==> src/rtl/run_ctrl_pkg.sv <==
// Shared types and helpers for the run controller: FSM state encoding,
// the EBREAK opcode, and counter/index width helpers.
package run_ctrl_pkg;

    typedef enum logic [1:0] {
        S_IDLE     = 2'd0,
        S_RST_HOLD = 2'd1,
        S_RUN      = 2'd2,
        S_DONE     = 2'd3
    } run_state_e;

    localparam logic [31:0] EBREAK_INSN = 32'h0010_0073;

    // Width needed to hold the values 0..n (never narrower than 1 bit).
    function automatic int cnt_w(input int n);
        return (n < 1) ? 1 : $clog2(n + 1);
    endfunction

    // Width of an index into a buffer of 'depth' entries (never narrower than 1 bit).
    function automatic int idx_w(input int depth);
        return (depth < 2) ? 1 : $clog2(depth);
    endfunction

endpackage

==> src/rtl/pc_trace_buf.sv <==
// PC history ring: one entry written per enabled cycle, read back relative
// to the newest entry (rd_idx 0 = most recent). clear wipes contents and pointer.
module pc_trace_buf
    import run_ctrl_pkg::*;
#(
    parameter int PC_W        = 32,
    parameter int TRACE_DEPTH = 8
) (
    input  logic                            clk,
    input  logic                            clear,
    input  logic                            we,
    input  logic [PC_W-1:0]                 wr_pc,
    input  logic [idx_w(TRACE_DEPTH)-1:0]   rd_idx,
    output logic [PC_W-1:0]                 rd_pc
);

    localparam int IDX_W = idx_w(TRACE_DEPTH);

    logic [TRACE_DEPTH-1:0][PC_W-1:0] mem_q, mem_d;
    logic [IDX_W-1:0]                 wptr_q, wptr_d;
    logic [IDX_W-1:0]                 rd_ptr;

    always_comb begin
        mem_d  = mem_q;
        wptr_d = wptr_q;
        if (clear) begin
            mem_d  = '0;
            wptr_d = '0;
        end else if (we) begin
            mem_d[wptr_q] = wr_pc;
            wptr_d        = wptr_q + IDX_W'(1);
        end
    end

    always_ff @(posedge clk) begin
        mem_q  <= mem_d;
        wptr_q <= wptr_d;
    end

    // Pointer arithmetic wraps naturally because the depth is a power of two.
    assign rd_ptr = wptr_q - IDX_W'(1) - rd_idx;
    assign rd_pc  = mem_q[rd_ptr];

endmodule

==> src/rtl/run_controller.sv <==
// Run-control harness for the single-cycle core: reset hold, cycle count,
// halt on EBREAK / PC self-loop / max cycles. Optional PC trace via RUN_CTRL_TRACE_EN.
module run_controller
    import run_ctrl_pkg::*;
#(
    parameter int PC_W         = 32,
    parameter int RESET_CYCLES = 2,
    parameter int MAX_CYCLES   = 20,
    parameter int HALT_STABLE  = 2,
    parameter int TRACE_DEPTH  = 8
) (
    input  logic                            clk,
    input  logic                            reset,
    input  logic                            start,
    input  logic [PC_W-1:0]                 pc,
    input  logic [31:0]                     instr,
    output logic                            core_reset,
    output logic                            running,
    output logic                            done,
    output logic                            timeout,
    output logic [PC_W-1:0]                 halt_pc,
`ifdef RUN_CTRL_TRACE_EN
    input  logic [idx_w(TRACE_DEPTH)-1:0]   trace_idx,
    output logic [PC_W-1:0]                 trace_pc,
`endif
    output logic [cnt_w(MAX_CYCLES)-1:0]    cycle_count
);

    localparam int CNT_W  = cnt_w(MAX_CYCLES);
    localparam int HOLD_W = cnt_w(RESET_CYCLES);
    localparam int STB_W  = cnt_w(HALT_STABLE);

    if (TRACE_DEPTH < 2 || (TRACE_DEPTH & (TRACE_DEPTH - 1)) != 0) begin : g_bad_trace_depth
        $error("TRACE_DEPTH must be a power of two >= 2");
    end

    run_state_e        state_q, state_d;
    logic [HOLD_W-1:0] hold_q, hold_d;
    logic [CNT_W-1:0]  cnt_q, cnt_d;
    logic [STB_W-1:0]  stable_q, stable_d;
    logic [PC_W-1:0]   prev_pc_q, prev_pc_d;
    logic [PC_W-1:0]   halt_pc_q, halt_pc_d;
    logic              core_reset_q, core_reset_d;
    logic              running_q, running_d;
    logic              done_q, done_d;
    logic              timeout_q, timeout_d;

    logic [CNT_W-1:0]  k;
    logic [STB_W-1:0]  stable_nxt;
    logic              pc_same, is_ebreak, is_loop, is_max, start_ok;

    // k is the 1-based index of the current RUN cycle; prev_pc is only
    // meaningful once a RUN cycle has completed (cnt_q != 0).
    assign k          = (cnt_q == CNT_W'(MAX_CYCLES)) ? cnt_q : cnt_q + CNT_W'(1);
    assign is_ebreak  = (instr == EBREAK_INSN);
    assign pc_same    = (cnt_q != '0) && (pc == prev_pc_q);
    assign stable_nxt = !pc_same ? '0 :
                        (stable_q == STB_W'(HALT_STABLE)) ? stable_q : stable_q + STB_W'(1);
    assign is_loop    = pc_same && (stable_nxt == STB_W'(HALT_STABLE));
    assign is_max     = (k == CNT_W'(MAX_CYCLES));
    assign start_ok   = start && (state_q == S_IDLE || state_q == S_DONE);

    always_comb begin
        state_d      = state_q;
        hold_d       = hold_q;
        cnt_d        = cnt_q;
        stable_d     = stable_q;
        prev_pc_d    = prev_pc_q;
        halt_pc_d    = halt_pc_q;
        core_reset_d = core_reset_q;
        running_d    = running_q;
        done_d       = done_q;
        timeout_d    = timeout_q;
        case (state_q)
            S_IDLE, S_DONE: begin
                if (start) begin
                    state_d      = S_RST_HOLD;
                    hold_d       = HOLD_W'(RESET_CYCLES - 1);
                    cnt_d        = '0;
                    stable_d     = '0;
                    done_d       = 1'b0;
                    timeout_d    = 1'b0;
                    core_reset_d = 1'b1;
                    running_d    = 1'b0;
                end
            end
            S_RST_HOLD: begin
                if (hold_q == '0) begin
                    state_d      = S_RUN;
                    core_reset_d = 1'b0;
                    running_d    = 1'b1;
                end else begin
                    hold_d = hold_q - HOLD_W'(1);
                end
            end
            S_RUN: begin
                cnt_d     = k;
                stable_d  = stable_nxt;
                prev_pc_d = pc;
                if (is_ebreak || is_loop || is_max) begin
                    state_d      = S_DONE;
                    halt_pc_d    = pc;
                    done_d       = 1'b1;
                    timeout_d    = is_max && !is_ebreak && !is_loop;
                    core_reset_d = 1'b1;
                    running_d    = 1'b0;
                end
            end
            default: state_d = S_IDLE;
        endcase
    end

    always_ff @(posedge clk) begin
        if (reset) begin
            state_q      <= S_IDLE;
            hold_q       <= '0;
            cnt_q        <= '0;
            stable_q     <= '0;
            prev_pc_q    <= '0;
            halt_pc_q    <= '0;
            core_reset_q <= 1'b1;
            running_q    <= 1'b0;
            done_q       <= 1'b0;
            timeout_q    <= 1'b0;
        end else begin
            state_q      <= state_d;
            hold_q       <= hold_d;
            cnt_q        <= cnt_d;
            stable_q     <= stable_d;
            prev_pc_q    <= prev_pc_d;
            halt_pc_q    <= halt_pc_d;
            core_reset_q <= core_reset_d;
            running_q    <= running_d;
            done_q       <= done_d;
            timeout_q    <= timeout_d;
        end
    end

    assign core_reset  = core_reset_q;
    assign running     = running_q;
    assign done        = done_q;
    assign timeout     = timeout_q;
    assign halt_pc     = halt_pc_q;
    assign cycle_count = cnt_q;

`ifdef RUN_CTRL_TRACE_EN
    logic trace_clr;
    assign trace_clr = reset || start_ok;

    pc_trace_buf #(
        .PC_W        (PC_W),
        .TRACE_DEPTH (TRACE_DEPTH)
    ) u_trace (
        .clk    (clk),
        .clear  (trace_clr),
        .we     (state_q == S_RUN),
        .wr_pc  (pc),
        .rd_idx (trace_idx),
        .rd_pc  (trace_pc)
    );
`else
    logic unused_start_ok;
    assign unused_start_ok = start_ok;
`endif

endmodule

==> config.mk <==
export PLATFORM = asap7
export DESIGN_NAME = run_controller
export DESIGN_NICKNAME = d
export VERILOG_FILES = /design/src/rtl/run_ctrl_pkg.sv /design/src/rtl/pc_trace_buf.sv /design/src/rtl/run_controller.sv
export SDC_FILE = /design/constraint.sdc
export NUM_CORES = 1
export LEC_CHECK = 0
export BUFFER_PORTS_ARGS = -buffer_cell BUFx2_ASAP7_75t_R
export CORE_UTILIZATION = 40
export CORNER = BC
export DETAILED_ROUTE_END_ITERATION = 8
export PLACE_DENSITY = 0.69
export SYNTH_ARGS = -nofsm -noshare
export SYNTH_HDL_FRONTEND = slang
export SYNTH_SLANG_ARGS = --single-unit
==> constraint.sdc <==
# times in ps, capacitances in fF
create_clock -name clk -period 260 [get_ports clk]
set_input_delay 13 -clock clk [delete_from_list [all_inputs] [get_ports clk]]
set_output_delay 13 -clock clk [all_outputs]
set_load 5 [all_outputs]
After elaboration in Yosys (flattened, before gate mapping)

Cells that the tools add are included.

Register bits after elaboration: 79
Bits of input ports: 67
Word-level logic and storage cells: 69

$add $sub $neg: 3
Eq/ne operators: 13
Multiplexer cells: 24
Reductions and logical operators: 19

Operator list:

| cell                                            | count |
|---|---|
| == test 32 x 21 -> 1 bit, second input constant | 1 |
| == test 32 bit                                  | 1 |
| 2-to-1 mux 2 bit                                | 7 |
| == test 5 bit, second input constant            | 2 |
| 2-to-1 mux 5 bit                                | 2 |
| one-hot mux 5 bit (2 select lines)              | 1 |
| AND reduction 3 bit                             | 3 |
| == test 2 bit, second input constant            | 4 |
| != test 2 bit, second input constant            | 4 |
| one-hot mux 2 bit (2 select lines)              | 2 |
| 2-to-1 mux 1 bit                                | 7 |
| one-hot mux 1 bit (3 select lines)              | 2 |
| one-hot mux 2 bit (3 select lines)              | 1 |
| adder 5 x 1 -> 5 bit, second input constant     | 1 |
| nonzero test 5 bit                              | 1 |
| logical AND 1 bit                               | 4 |
| logical NOT 2 bit                               | 2 |
| one-hot mux 1 bit (2 select lines)              | 2 |
| AND reduction 2 bit                             | 2 |
| nonzero test 2 bit                              | 2 |
| adder 2 x 1 -> 2 bit, second input constant     | 1 |
| == test 2 x 1 -> 1 bit, second input constant   | 1 |
| logical NOT 1 bit                               | 2 |
| logical OR 1 bit                                | 2 |
| 2 further kinds                                 | 2 |

Longest topological paths before layout

Gate-level depths: netlist of run 1.

Depth in word-level cells: 9
Gate-level depth with buffers: 8
Gate-level depth less buffers: 6

Least setup slack after synthesis of run 1

OpenSTA, ideal clock, no wires.

Path type: flip-flop to flip-flop
Start: reg prev_pc_q[29]
End: reg halt_pc_q[3], in the netlist halt_pc[3]
Setup time: 13.2 ps
Arrival: 221.4 ps
Required time: 246.8 ps
Path slack: 25.4 ps
Cell stages (with the launch flop): 9
Clock period less this slack: 234.6 ps
Path through: DFFHQNx1 > XNOR2x1 > OR4x1 > OR5x1 > OR5x2 > AO21x1 > BUFx6f > BUFx12f > AOI221x1

Longest elaborated chain between the ends: 8

RTL lines:

| what                             | RTL line              | RTL |
|---|---|---|
| start, declared                  | run_controller.sv:41  | `logic [PC_W-1:0] prev_pc_q, prev_pc_d;` |
| start signal, assigned           | run_controller.sv:130 | `prev_pc_q <= prev_pc_d;` |
| == test 32 bit *                 | run_controller.sv:56  | `assign pc_same = (cnt_q != '0) && (pc == prev_pc_q);` |
| logical AND 1 bit *              | run_controller.sv:56  |  |
| 2-to-1 mux 2 bit                 | run_controller.sv:57  | `assign stable_nxt = !pc_same ? '0 :` |
| == test 2 bit                    | run_controller.sv:59  | `assign is_loop = pc_same && (stable_nxt == STB_W'(HALT_STABLE));` |
| logical AND 1 bit *              | run_controller.sv:59  |  |
| logical OR 1 bit * (2 in series) | run_controller.sv:100 | `if (is_ebreak \|\| is_loop \|\| is_max) begin` |
| AND reduction 2 bit (no line) *  | n/a                   |  |
| end signal, assigned             | run_controller.sv:131 | `halt_pc_q <= halt_pc_d;` |
| end, declared                    | run_controller.sv:42  | `logic [PC_W-1:0] halt_pc_q, halt_pc_d;` |

Mark *: on every way between the ends. The rest lies on a longest branch, timed or not.
A chain may end at the register's enable or synchronous reset.

Worst setup path in the final report of run 1

Start: reg prev_pc_q[29]
End: reg halt_pc_q[15], in the netlist halt_pc[15]

The elaborated chain is that of the path after synthesis.

==> impl_metrics.yaml, run 1 <==
run_status:
  run_status: "complete, no violations"
detailed_routing:
  initialDrtViolationCount: 24
  routedWlPerCell_microns: 1.886
  m3WireLength_microns: 545
  drc_errors: 0
  drt_wl_total_microns: 1190
  drt_pre_antenna_iters: 3
  wirelength_m2_microns: 480
  wl_m4_microns: 125
  vias_per_cell: 6.415
  drt.antenna.violating_nets: 0
  routed-via-count: 4048
power:
  vdd_ir_drop_max_uv: 6297
  total_leakage_power_nw: 40.34
  cellPowerDensity_nw_per_um2: 20710
logic_synthesis:
  yosysUniqueCellTypes: 31
  syn-mean-instance-area_sq_um: 0.1541
  synth_fa_ha_area_frac: 0
  synth-async-reset-ratio: 0
  synth_comb_area_leader: "compound AO/OA/AOI/OAI gates"
  synth_sequential_area_ratio: 0.4050
  postSynthNetCount: 436
  synth.cell_area_sq_um: 56.88
  synth_seq_cells: 79
  post_synth_and_or_nand_nor_area_fraction: 0.1497
  ys_top_cells_by_area: "DFFHQNx1, AOI221x1, AOI211x1, XNOR2x2, NOR2x1"
  yosys.area.top_type_share: 0.4050
  synth_xor_xnor_area_share: 0.09228
  synth_top_flop_cell: "DFFHQNx1"
  netlist_instances: 369
  yosys_warnings: 1
  synth_area_leader_cell: "DFFHQNx1"
  share_of_the_synthesized_area_in_compound_gates_ao_oa_aoi_oai: 0.2710
global_routing:
  grt_pass1_wl_microns: 1931
  grtUsagem2: 0.1736
  grt_most_used_layer: "M2"
  overall_fraction_of_global_route_tracks_in_use: 0.07653
  grt.overflow.total: 0
  m4_usage: 0.04062
  grt_start_max_net_pins: 42
  grt_util_m3: 0.1427
  number_of_global_route_vias_before_repair: 4065
timing:
  grt_setup_unrepaired: "no"
  fin_crit_ps: 246.7
  setup-tns-final_ps: 0
  report.final.setup_viol: 0
  finalMaxSlewViolations: 0
  worst_clock_skew_ps: 3.540
  final_hold_viol_count: 0
  worst_case_setup_margin_in_the_final_layout_ps: 13.26
  hold_ws_ps: 7.390
  period_share: 0.9490
  worst_pin_slew_ps: 131.8
  max_freq_ghz: 4.053
  slew_headroom: 0.5881
placed_design:
  place_area_sq_um: 65.84
  port_buffers: 107
  place_ws_ps: 20.23
  dp_hpwl_microns: 890.9
  gpl.final_weighted_congestion: 0.5504
  place.detailed.instances: 549
worst_setup_path:
  cp_max_fo: 21
  path_buf_inv: 1
  reg2reg_slack_ps: 13
  required_arrival_time_at_the_worst_endpoint_ps: 295
  cp_data_arrival_time_ps: 282
  cp_cell_sequence: "XNOR2x1 > OR4x1 > OR5x1 > OR5x2 > AO21x1 > BUFx6f > AOI221x1"
  crit_type: "reg2reg"
  cp_slowest_stage_delay_ps: 48
  timing.critical_path.from_type: "flip-flop"
  critPathTopFamily: "simple AND/OR/NAND/NOR gates"
  end_kind: "flip-flop"
  timing.critical_path.slowest_stage_cell: "OR5x2"
die:
  io-pin-count: 108
  coreArea_sq_um: 137.9
  fp-row-count: 43
  die-area_sq_um: 193.9
  die_h_microns: 13.92
  dieWidth_microns: 13.92
  initial_utilization: 0.4124
cells_and_area:
  areaGrowthSynthToFinish_pct: 28.22
  multi_input_comb_area_sq_um: 29.17
  final_area_sq_um: 72.93
  n_fill_cell: 670
  final_nets: 607
  sequential_cell_area_sq_um: 23.04
  num_antenna_cells: 0
  share_of_layout_cells_above_drive_strength_1: 0.4440
  stdcell_count: 631
clocking:
  post-cts-setup-buffers: 0
  clk_pin_slew_ps: 19
  clock-root-buffer: "BUFx4"
  clkSinkCount: 79
  cts_made_buffers: 9
  source_to_sink_clock_delay_at_the_later_pin_of_the_worst_skew_pair_ps: 48
  clockBufferDepth: 2
  cts_max_level: 3
  tritoncts: "built"
run:
  maxCapViolations: 0
worst_hold_path:
  worst_min_delay_path_category: "in2reg"
## routing by layer
metal	part of all wire	vias to the layer above
M3	0.46	241
M6	0	0
M5	0.033	0
M4	0.11	43
M7	0	-
M2	0.40	2130
M1	-	1634
## worst reg2reg max path: stages (launching register included)
cell and delay, ps:
DFFHQNx1 45, XNOR2x1 19, OR4x1 26, OR5x1 29, OR5x2 48, AO21x1 25
BUFx6f 22, AOI221x1 21
## cell usage after synthesis, types with 3 or more instances
master / number
OR5x1: 7
OR4x1: 10
NOR2x1: 33
AO32x1: 3
XNOR2x1: 8
AND2x2: 8
AND3x1: 4
OR3x1: 12
INVx1: 50
BUFx12f: 3
BUFx3: 4
AO21x1: 10
AOI211x1: 33
NAND2x1: 10
DFFHQNx1: 79
AOI221x1: 33
AOI21x1: 5
BUFx2: 15
OA211x2: 4
XNOR2x2: 24
## worst paths after layout
kind | cells after the start | endpoint | startpoint
hold reg to reg | 1 | halt_pc[28] | halt_pc[28]
setup / recovery | 7 | halt_pc[15] | prev_pc_q[29]
setup reg to reg | 7 | halt_pc[15] | prev_pc_q[29]
hold / removal | 5 | state_q[1] | start
## registers in the layout, summed over array words and instances (netlist names)
name and count:
core_reset 1, cycle_count 5, done 1, halt_pc 32
hold_q 2, prev_pc_q 32, running 1, stable_q 2
state_q 2, timeout 1
## kinds of logic after synthesis
group,after synthesis
XOR/XNOR,32
AND/OR/NAND/NOR,91
AO/OA/AOI/OAI,93
flip-flops,79
buffers and inverters,74
## cell type report
| class | instances | share of cell area |
|---|---|---|
| clock inverter | 2 | 0.002399 |
| clock buffer | 14 | 0.02879 |
| timing repair buffer | 184 | 0.1885 |
| tap | 86 | 0.03439 |
| sequential | 79 | 0.3159 |
| multi-input combinational | 216 | 0.4000 |
| inverter | 50 | 0.02999 |
## power by group
part | switching [mW] | internal [mW] | total, mW
Combinational | 0.245 | 0.231 | 0.477
Clock | 0.168 | 0.213 | 0.381
Sequential | 0.0619 | 0.591 | 0.653
Total | 0.475 | 1.04 | 1.51
## metrics by stage
| stage | utilization | power, mW |
|---|---|---|
| 6_report | 0.5288 | 1.510 |
| 3_3_place_gp | 0.4774 | 1.124 |
| 2_1_floorplan | - | 1.053 |
| 5_1_grt | 0.5288 | 1.553 |
| 4_1_cts | 0.5288 | 1.518 |
| 3_5_place_dp | 0.4774 | 1.127 |
## cells in the final DEF, fill, tap and decap left out, types with 5 or more instances in the layout
cell      netlist  routed
AOI21x1         5       5
XNOR2x2        24      24
AOI211x1       33      33
BUFx4           1       9
BUFx2          15     174
AOI221x1       33      33
AND2x2          8       8
NAND2x1        10      10
DFFHQNx1       79      79
BUFx3           4       8
OR3x1          12      12
XNOR2x1         8       8
AO21x1         10      10
OR4x1          10      10
OR5x1           7       7
INVx1          50      50
NOR2x1         33      33
## repair_timing
| item | in CTS | in global routing |
|---|---|---|
| endpoints found under the hold margin | 67 | 0 |
| gates resized for setup | 0 | 0 |
| hold buffers | 66 | 0 |
Power figures use the tool's default switching activity.
==> run 2: changes to the inputs <==
--- a/config.mk
+++ b/config.mk
@@ -6,10 +6,11 @@
 export NUM_CORES = 1
 export LEC_CHECK = 0
 export BUFFER_PORTS_ARGS = -buffer_cell BUFx2_ASAP7_75t_R
-export CORE_UTILIZATION = 40
+export CORE_ASPECT_RATIO = 1.5
+export CORE_UTILIZATION = 50
 export CORNER = BC
 export DETAILED_ROUTE_END_ITERATION = 8
-export PLACE_DENSITY = 0.69
+export PLACE_DENSITY = 0.81
 export SYNTH_ARGS = -nofsm -noshare
 export SYNTH_HDL_FRONTEND = slang
 export SYNTH_SLANG_ARGS = --single-unit
==> run 2 against run 1 <==
Effect of this change: via count increased by 1.4%; setup slack got worse by 8.8 ps; hold slack worse by 5.0 ps; critical path depth unchanged; utilization rose by 13 points; register-to-register slack got worse by 9 ps; total power grew 3.5%; sequential share of layout area down 0.28 points.
==> impl_metrics.yaml, run 2 (synthesis results as in run 1) <==
cells_and_area:
  share_of_layout_cells_above_drive_strength_1: 0.4471
  n_fill_cell: 555
  finalCoreUtilization: 0.6572
  layout.cells.most_common_list: "BUFx2, DFFHQNx1, INVx1"
  num_antenna_cells: 0
  layout_commonest_cell: "BUFx2"
  final_nets: 610
  areaGrowthSynthToFinish_pct: 29.38
worst_setup_path:
  critical_path.reg2reg.startpoint: "prev_pc_q[29]"
  cp_slowest_stage_delay_ps: 48
  cp_max_fo: 18
  crit_start: "prev_pc_q[29]"
  timing.critical_path.from_type: "flip-flop"
  cp_data_arrival_time_ps: 291
  cp_cell_sequence: "XNOR2x1 > OR4x1 > OR5x1 > OR5x2 > AO21x1 > BUFx3 > AOI221x1"
  end_kind: "flip-flop"
  timing.critical_path.slowest_stage_cell: "OR5x2"
  path_depth: 7
  required_arrival_time_at_the_worst_endpoint_ps: 295
  critPathTopFamily: "simple AND/OR/NAND/NOR gates"
  cells_on_worst_reg2reg_path: 7
  crit_type: "reg2reg"
  path_buf_inv: 1
timing:
  fin_crit_ps: 255.5
  max_freq_ghz: 3.914
  slew_headroom: 0.7156
  report.final.setup_viol: 0
  period_share: 0.9828
  setup-tns-final_ps: 0
  final_hold_viol_count: 0
  worst_clock_skew_ps: 3.697
  worst_pin_slew_ps: 91.00
  grt_setup_unrepaired: "no"
  finalMaxSlewViolations: 0
die:
  io-pin-count: 108
  initial_utilization: 0.5079
  dieWidth_microns: 10.71
  coreArea_sq_um: 112.0
  fp-row-count: 48
  die-area_sq_um: 161.3
  die_h_microns: 15.06
detailed_routing:
  drt_pre_antenna_iters: 4
  initialDrtViolationCount: 57
  routed-via-count: 4105
  drt.antenna.violating_nets: 0
  drc_errors: 0
  vias_per_cell: 6.374
  drt_wl_total_microns: 1196
  routedWlPerCell_microns: 1.857
clocking:
  clkSinkCount: 79
  tritoncts: "built"
  cts_made_buffers: 9
  cts_max_level: 3
  source_to_sink_clock_delay_at_the_later_pin_of_the_worst_skew_pair_ps: 49
  clockBufferDepth: 2
  clock-root-buffer: "BUFx4"
  clk_pin_slew_ps: 21
  post_cts_resized: 0
power:
  cellPowerDensity_nw_per_um2: 21240
  total_leakage_power_nw: 40.48
  vdd_ir_drop_max_uv: 8998
run:
  maxCapViolations: 0
worst_hold_path:
  worst_min_delay_path_category: "in2reg"
  timing.hold.worst.start: "pc[11]"
  worst_hold_path.num_cells: 4
placed_design:
  gpl.final_weighted_congestion: 0.5694
  dp_hpwl_microns: 891.5
  port_buffers: 107
global_routing:
  overall_fraction_of_global_route_tracks_in_use: 0.09429
  grt.overflow.total: 0
  number_of_global_route_vias_before_repair: 4253
  grt_start_max_net_pins: 34
  grt_pass1_wl_microns: 1952
run_status:
  run_status: "complete, no violations"
==> run 2: cell types whose count changed in the layout (fill, tap and decap cells not counted) <==
cell	before	now
BUFx2	174	177
BUFx24	2	3
BUFx3	8	9
BUFx4f	2	0
BUFx6f	3	1
INVx3	1	3
==> run 2: routing by layer <==
metal | track usage | routed length, microns | vias up
M1 | - | - | 1642
M2 | 0.1846 | 407 | 2196
M6 | 0 | 0 | 0
M7 | 0 | 0 | -
M4 | 0.03459 | 94 | 57
M3 | 0.2057 | 646 | 210
M5 | 0.03066 | 47 | 0
==> run 2: layout make-up <==
cell class              count  area, sq um  share of cell area
well taps                  96        2.799             0.03804
clock buffers              12        2.231             0.03032
flip-flops and latches     79        23.04              0.3131
inverters                  50        2.187             0.02972
repair buffers            187        13.84              0.1880
clock inverters             4       0.3208            0.004359
multi-input cells         216        29.17              0.3965
==> run 2: where the power goes <==
group	switching, mW	internal (mW)	leakage (nW)	total (mW)
Sequential	0.0653	0.591	12.9	0.656
Clock	0.177	0.245	2.28	0.422
Combinational	0.250	0.235	25.3	0.485
==> run 2: per-stage QoR <==
stage | std cells | setup slack (ps) | area, sq um | power (mW) | hold slack (ps)
3_3_place_gp | 558 | 18.72 | 65.93 | 1.118 | 35.68
2_1_floorplan | 369 | 25.38 | 56.88 | 1.053 | 20.36
6_report | 644 | 4.480 | 73.59 | 1.563 | 2.416
4_1_cts | 644 | 9.396 | 73.59 | 1.564 | 0.9675
3_5_place_dp | 558 | 15.57 | 65.93 | 1.126 | 36.52
5_1_grt | 644 | 1.006 | 73.59 | 1.602 | 1.481
==> run 2: timing repair <==
item                      CTS  global route
hold buffers               70             0
setup buffers               0             0
hold endpoints to repair   67             0
==> run 2: worst reg2reg max path, delay by kind of cell, from the launching register on <==
family	cells	stage delay, ps
xor gates and xnor gates	1	19
DFF	1	46
and+or+nand+nor	3	103
buffers and inverters	1	26
AOI/OAI and AO/OA	2	48
==> run 2: final timing paths <==
check	end	slack (ps)
max	halt_pc[0]	4
min	prev_pc_q[11]	2
max reg2reg	halt_pc[0]	4
min reg2reg	halt_pc[22]	39
==> run 3: changes to the inputs <==
==> constraint.sdc (replaced) <==
# times in ps, capacitances in fF
create_clock -name clk -period 260 [get_ports clk]
set_input_delay 39 -clock clk [delete_from_list [all_inputs] [get_ports clk]]
set_output_delay 39 -clock clk [all_outputs]
set_load 2 [all_outputs]
==> run 3 against run 2 <==
Effect of this change: clock power fell by 15%; combinational power fell by 8.9%; clock-buffer cell count rose by 4; non-clock buffer count fell by 67; cell count fell by 10%.
==> impl_metrics.yaml, run 3 (synthesis results as in run 1) <==
global_routing:
  grt_start_max_net_pins: 35
  overall_fraction_of_global_route_tracks_in_use: 0.08848
  grt_pass1_wl_microns: 1820
  number_of_global_route_vias_before_repair: 3952
  grt.overflow.total: 0
clocking:
  ctsHoldBuffers: 0
  source_to_sink_clock_delay_at_the_later_pin_of_the_worst_skew_pair_ps: 48
  cts_max_level: 3
  clk_pin_slew_ps: 19
  tritoncts: "built"
  post_cts_resized: 0
  clkSinkCount: 79
  cts_made_buffers: 9
  post-cts-setup-buffers: 0
  clockBufferDepth: 2
  clock-root-buffer: "BUFx4"
die:
  die-area_sq_um: 161.3
  die_h_microns: 15.06
  io-pin-count: 108
  coreArea_sq_um: 112.0
  dieWidth_microns: 10.71
  fp-row-count: 48
  initial_utilization: 0.5079
timing:
  finalMaxSlewViolations: 0
  report.final.setup_viol: 0
  grt_setup_unrepaired: "no"
  fin_crit_ps: 252.0
  slew_headroom: 0.6567
  final_hold_viol_count: 0
  setup-tns-final_ps: 0
  max_freq_ghz: 3.968
  period_share: 0.9694
  worst_pin_slew_ps: 109.8
  hold_ws_ps: 5.608
  worst_clock_skew_ps: 3.081
cells_and_area:
  num_antenna_cells: 0
  layout.cells.most_common_list: "BUFx2, DFFHQNx1, INVx1"
  layout_commonest_cell: "BUFx2"
  share_of_layout_cells_above_drive_strength_1: 0.3701
  final_nets: 543
  areaGrowthSynthToFinish_pct: 20.02
  finalCoreUtilization: 0.6096
worst_setup_path:
  path_buf_inv: 1
  timing.critical_path.from_type: "flip-flop"
  critPathTopFamily: "simple AND/OR/NAND/NOR gates"
  timing.critical_path.slowest_stage_cell: "DFFHQNx1"
  crit_type: "reg2reg"
  cp_max_fo: 14
  cp_cell_sequence: "XNOR2x1 > OR4x1 > OR5x1 > OR5x2 > AO21x1 > BUFx3 > AOI221x1"
  end_kind: "flip-flop"
  cp_data_arrival_time_ps: 287
  required_arrival_time_at_the_worst_endpoint_ps: 295
  cp_slowest_stage_delay_ps: 46
detailed_routing:
  drt.antenna.violating_nets: 0
  vias_per_cell: 6.586
  routedWlPerCell_microns: 1.951
  drc_errors: 0
  initialDrtViolationCount: 63
  drt_wl_total_microns: 1126
  routed-via-count: 3800
  drt_pre_antenna_iters: 3
run:
  maxCapViolations: 0
placed_design:
  dp_hpwl_microns: 896.1
  port_buffers: 107
  gpl.final_weighted_congestion: 0.5735
power:
  vdd_ir_drop_max_uv: 7336
  cellPowerDensity_nw_per_um2: 21380
  total_leakage_power_nw: 37.17
worst_hold_path:
  worst_min_delay_path_category: "in2reg"
run_status:
  run_status: "complete, no violations"
[run 3: area by class of cell]
class	count	area (sq um)
fill	569	43.71
multi-input combinational	216	29.17
sequential	79	23.04
timing repair buffer	120	8.938
tap	96	2.799
inverter	50	2.187
clock buffer	16	2.129
[run 3: path summary, 6_finish.rpt]
| check | start | end | slack, ps | depth (start not counted) |
|---|---|---|---|---|
| worst min-delay path | reset | cycle_count[1] | 6 | 2 |
| worst max register to register | prev_pc_q[11] | halt_pc[4] | 8 | 7 |
| worst min register to register | halt_pc[18] | halt_pc[18] | 39 | 1 |
| worst max-delay path | prev_pc_q[11] | halt_pc[4] | 8 | 7 |
[run 3: through the flow]
stage	worst slack, ps	power, mW	cells	instance area, sq um
after floorplan	25.38	1.045	369	56.88
final	7.968	1.459	577	68.26
after global routing	2.649	1.499	577	68.26
after global placement	10.72	1.110	561	66.13
after CTS	10.59	1.464	577	68.26
after detailed placement	7.481	1.116	561	66.13
[run 3: report_power, final]
| part | switching (mW) | internal [mW] | leakage [nW] |
|---|---|---|---|
| Sequential | 0.0663 | 0.592 | 12.9 |
| Combinational | 0.230 | 0.212 | 22.5 |
| Clock | 0.159 | 0.201 | 1.76 |
| Total | 0.455 | 1.00 | 37.2 |
[run 3: per-layer routing]
| metal | vias to the layer above | global-route usage | wire length (microns) |
|---|---|---|---|
| M6 | 0 | 0 | 0 |
| M1 | 1506 | - | - |
| M4 | 61 | 0.04253 | 113 |
| M3 | 233 | 0.1861 | 594 |
| M7 | - | 0 | 0 |
| M2 | 2000 | 0.1655 | 360 |
| M5 | 0 | 0.03654 | 58 |
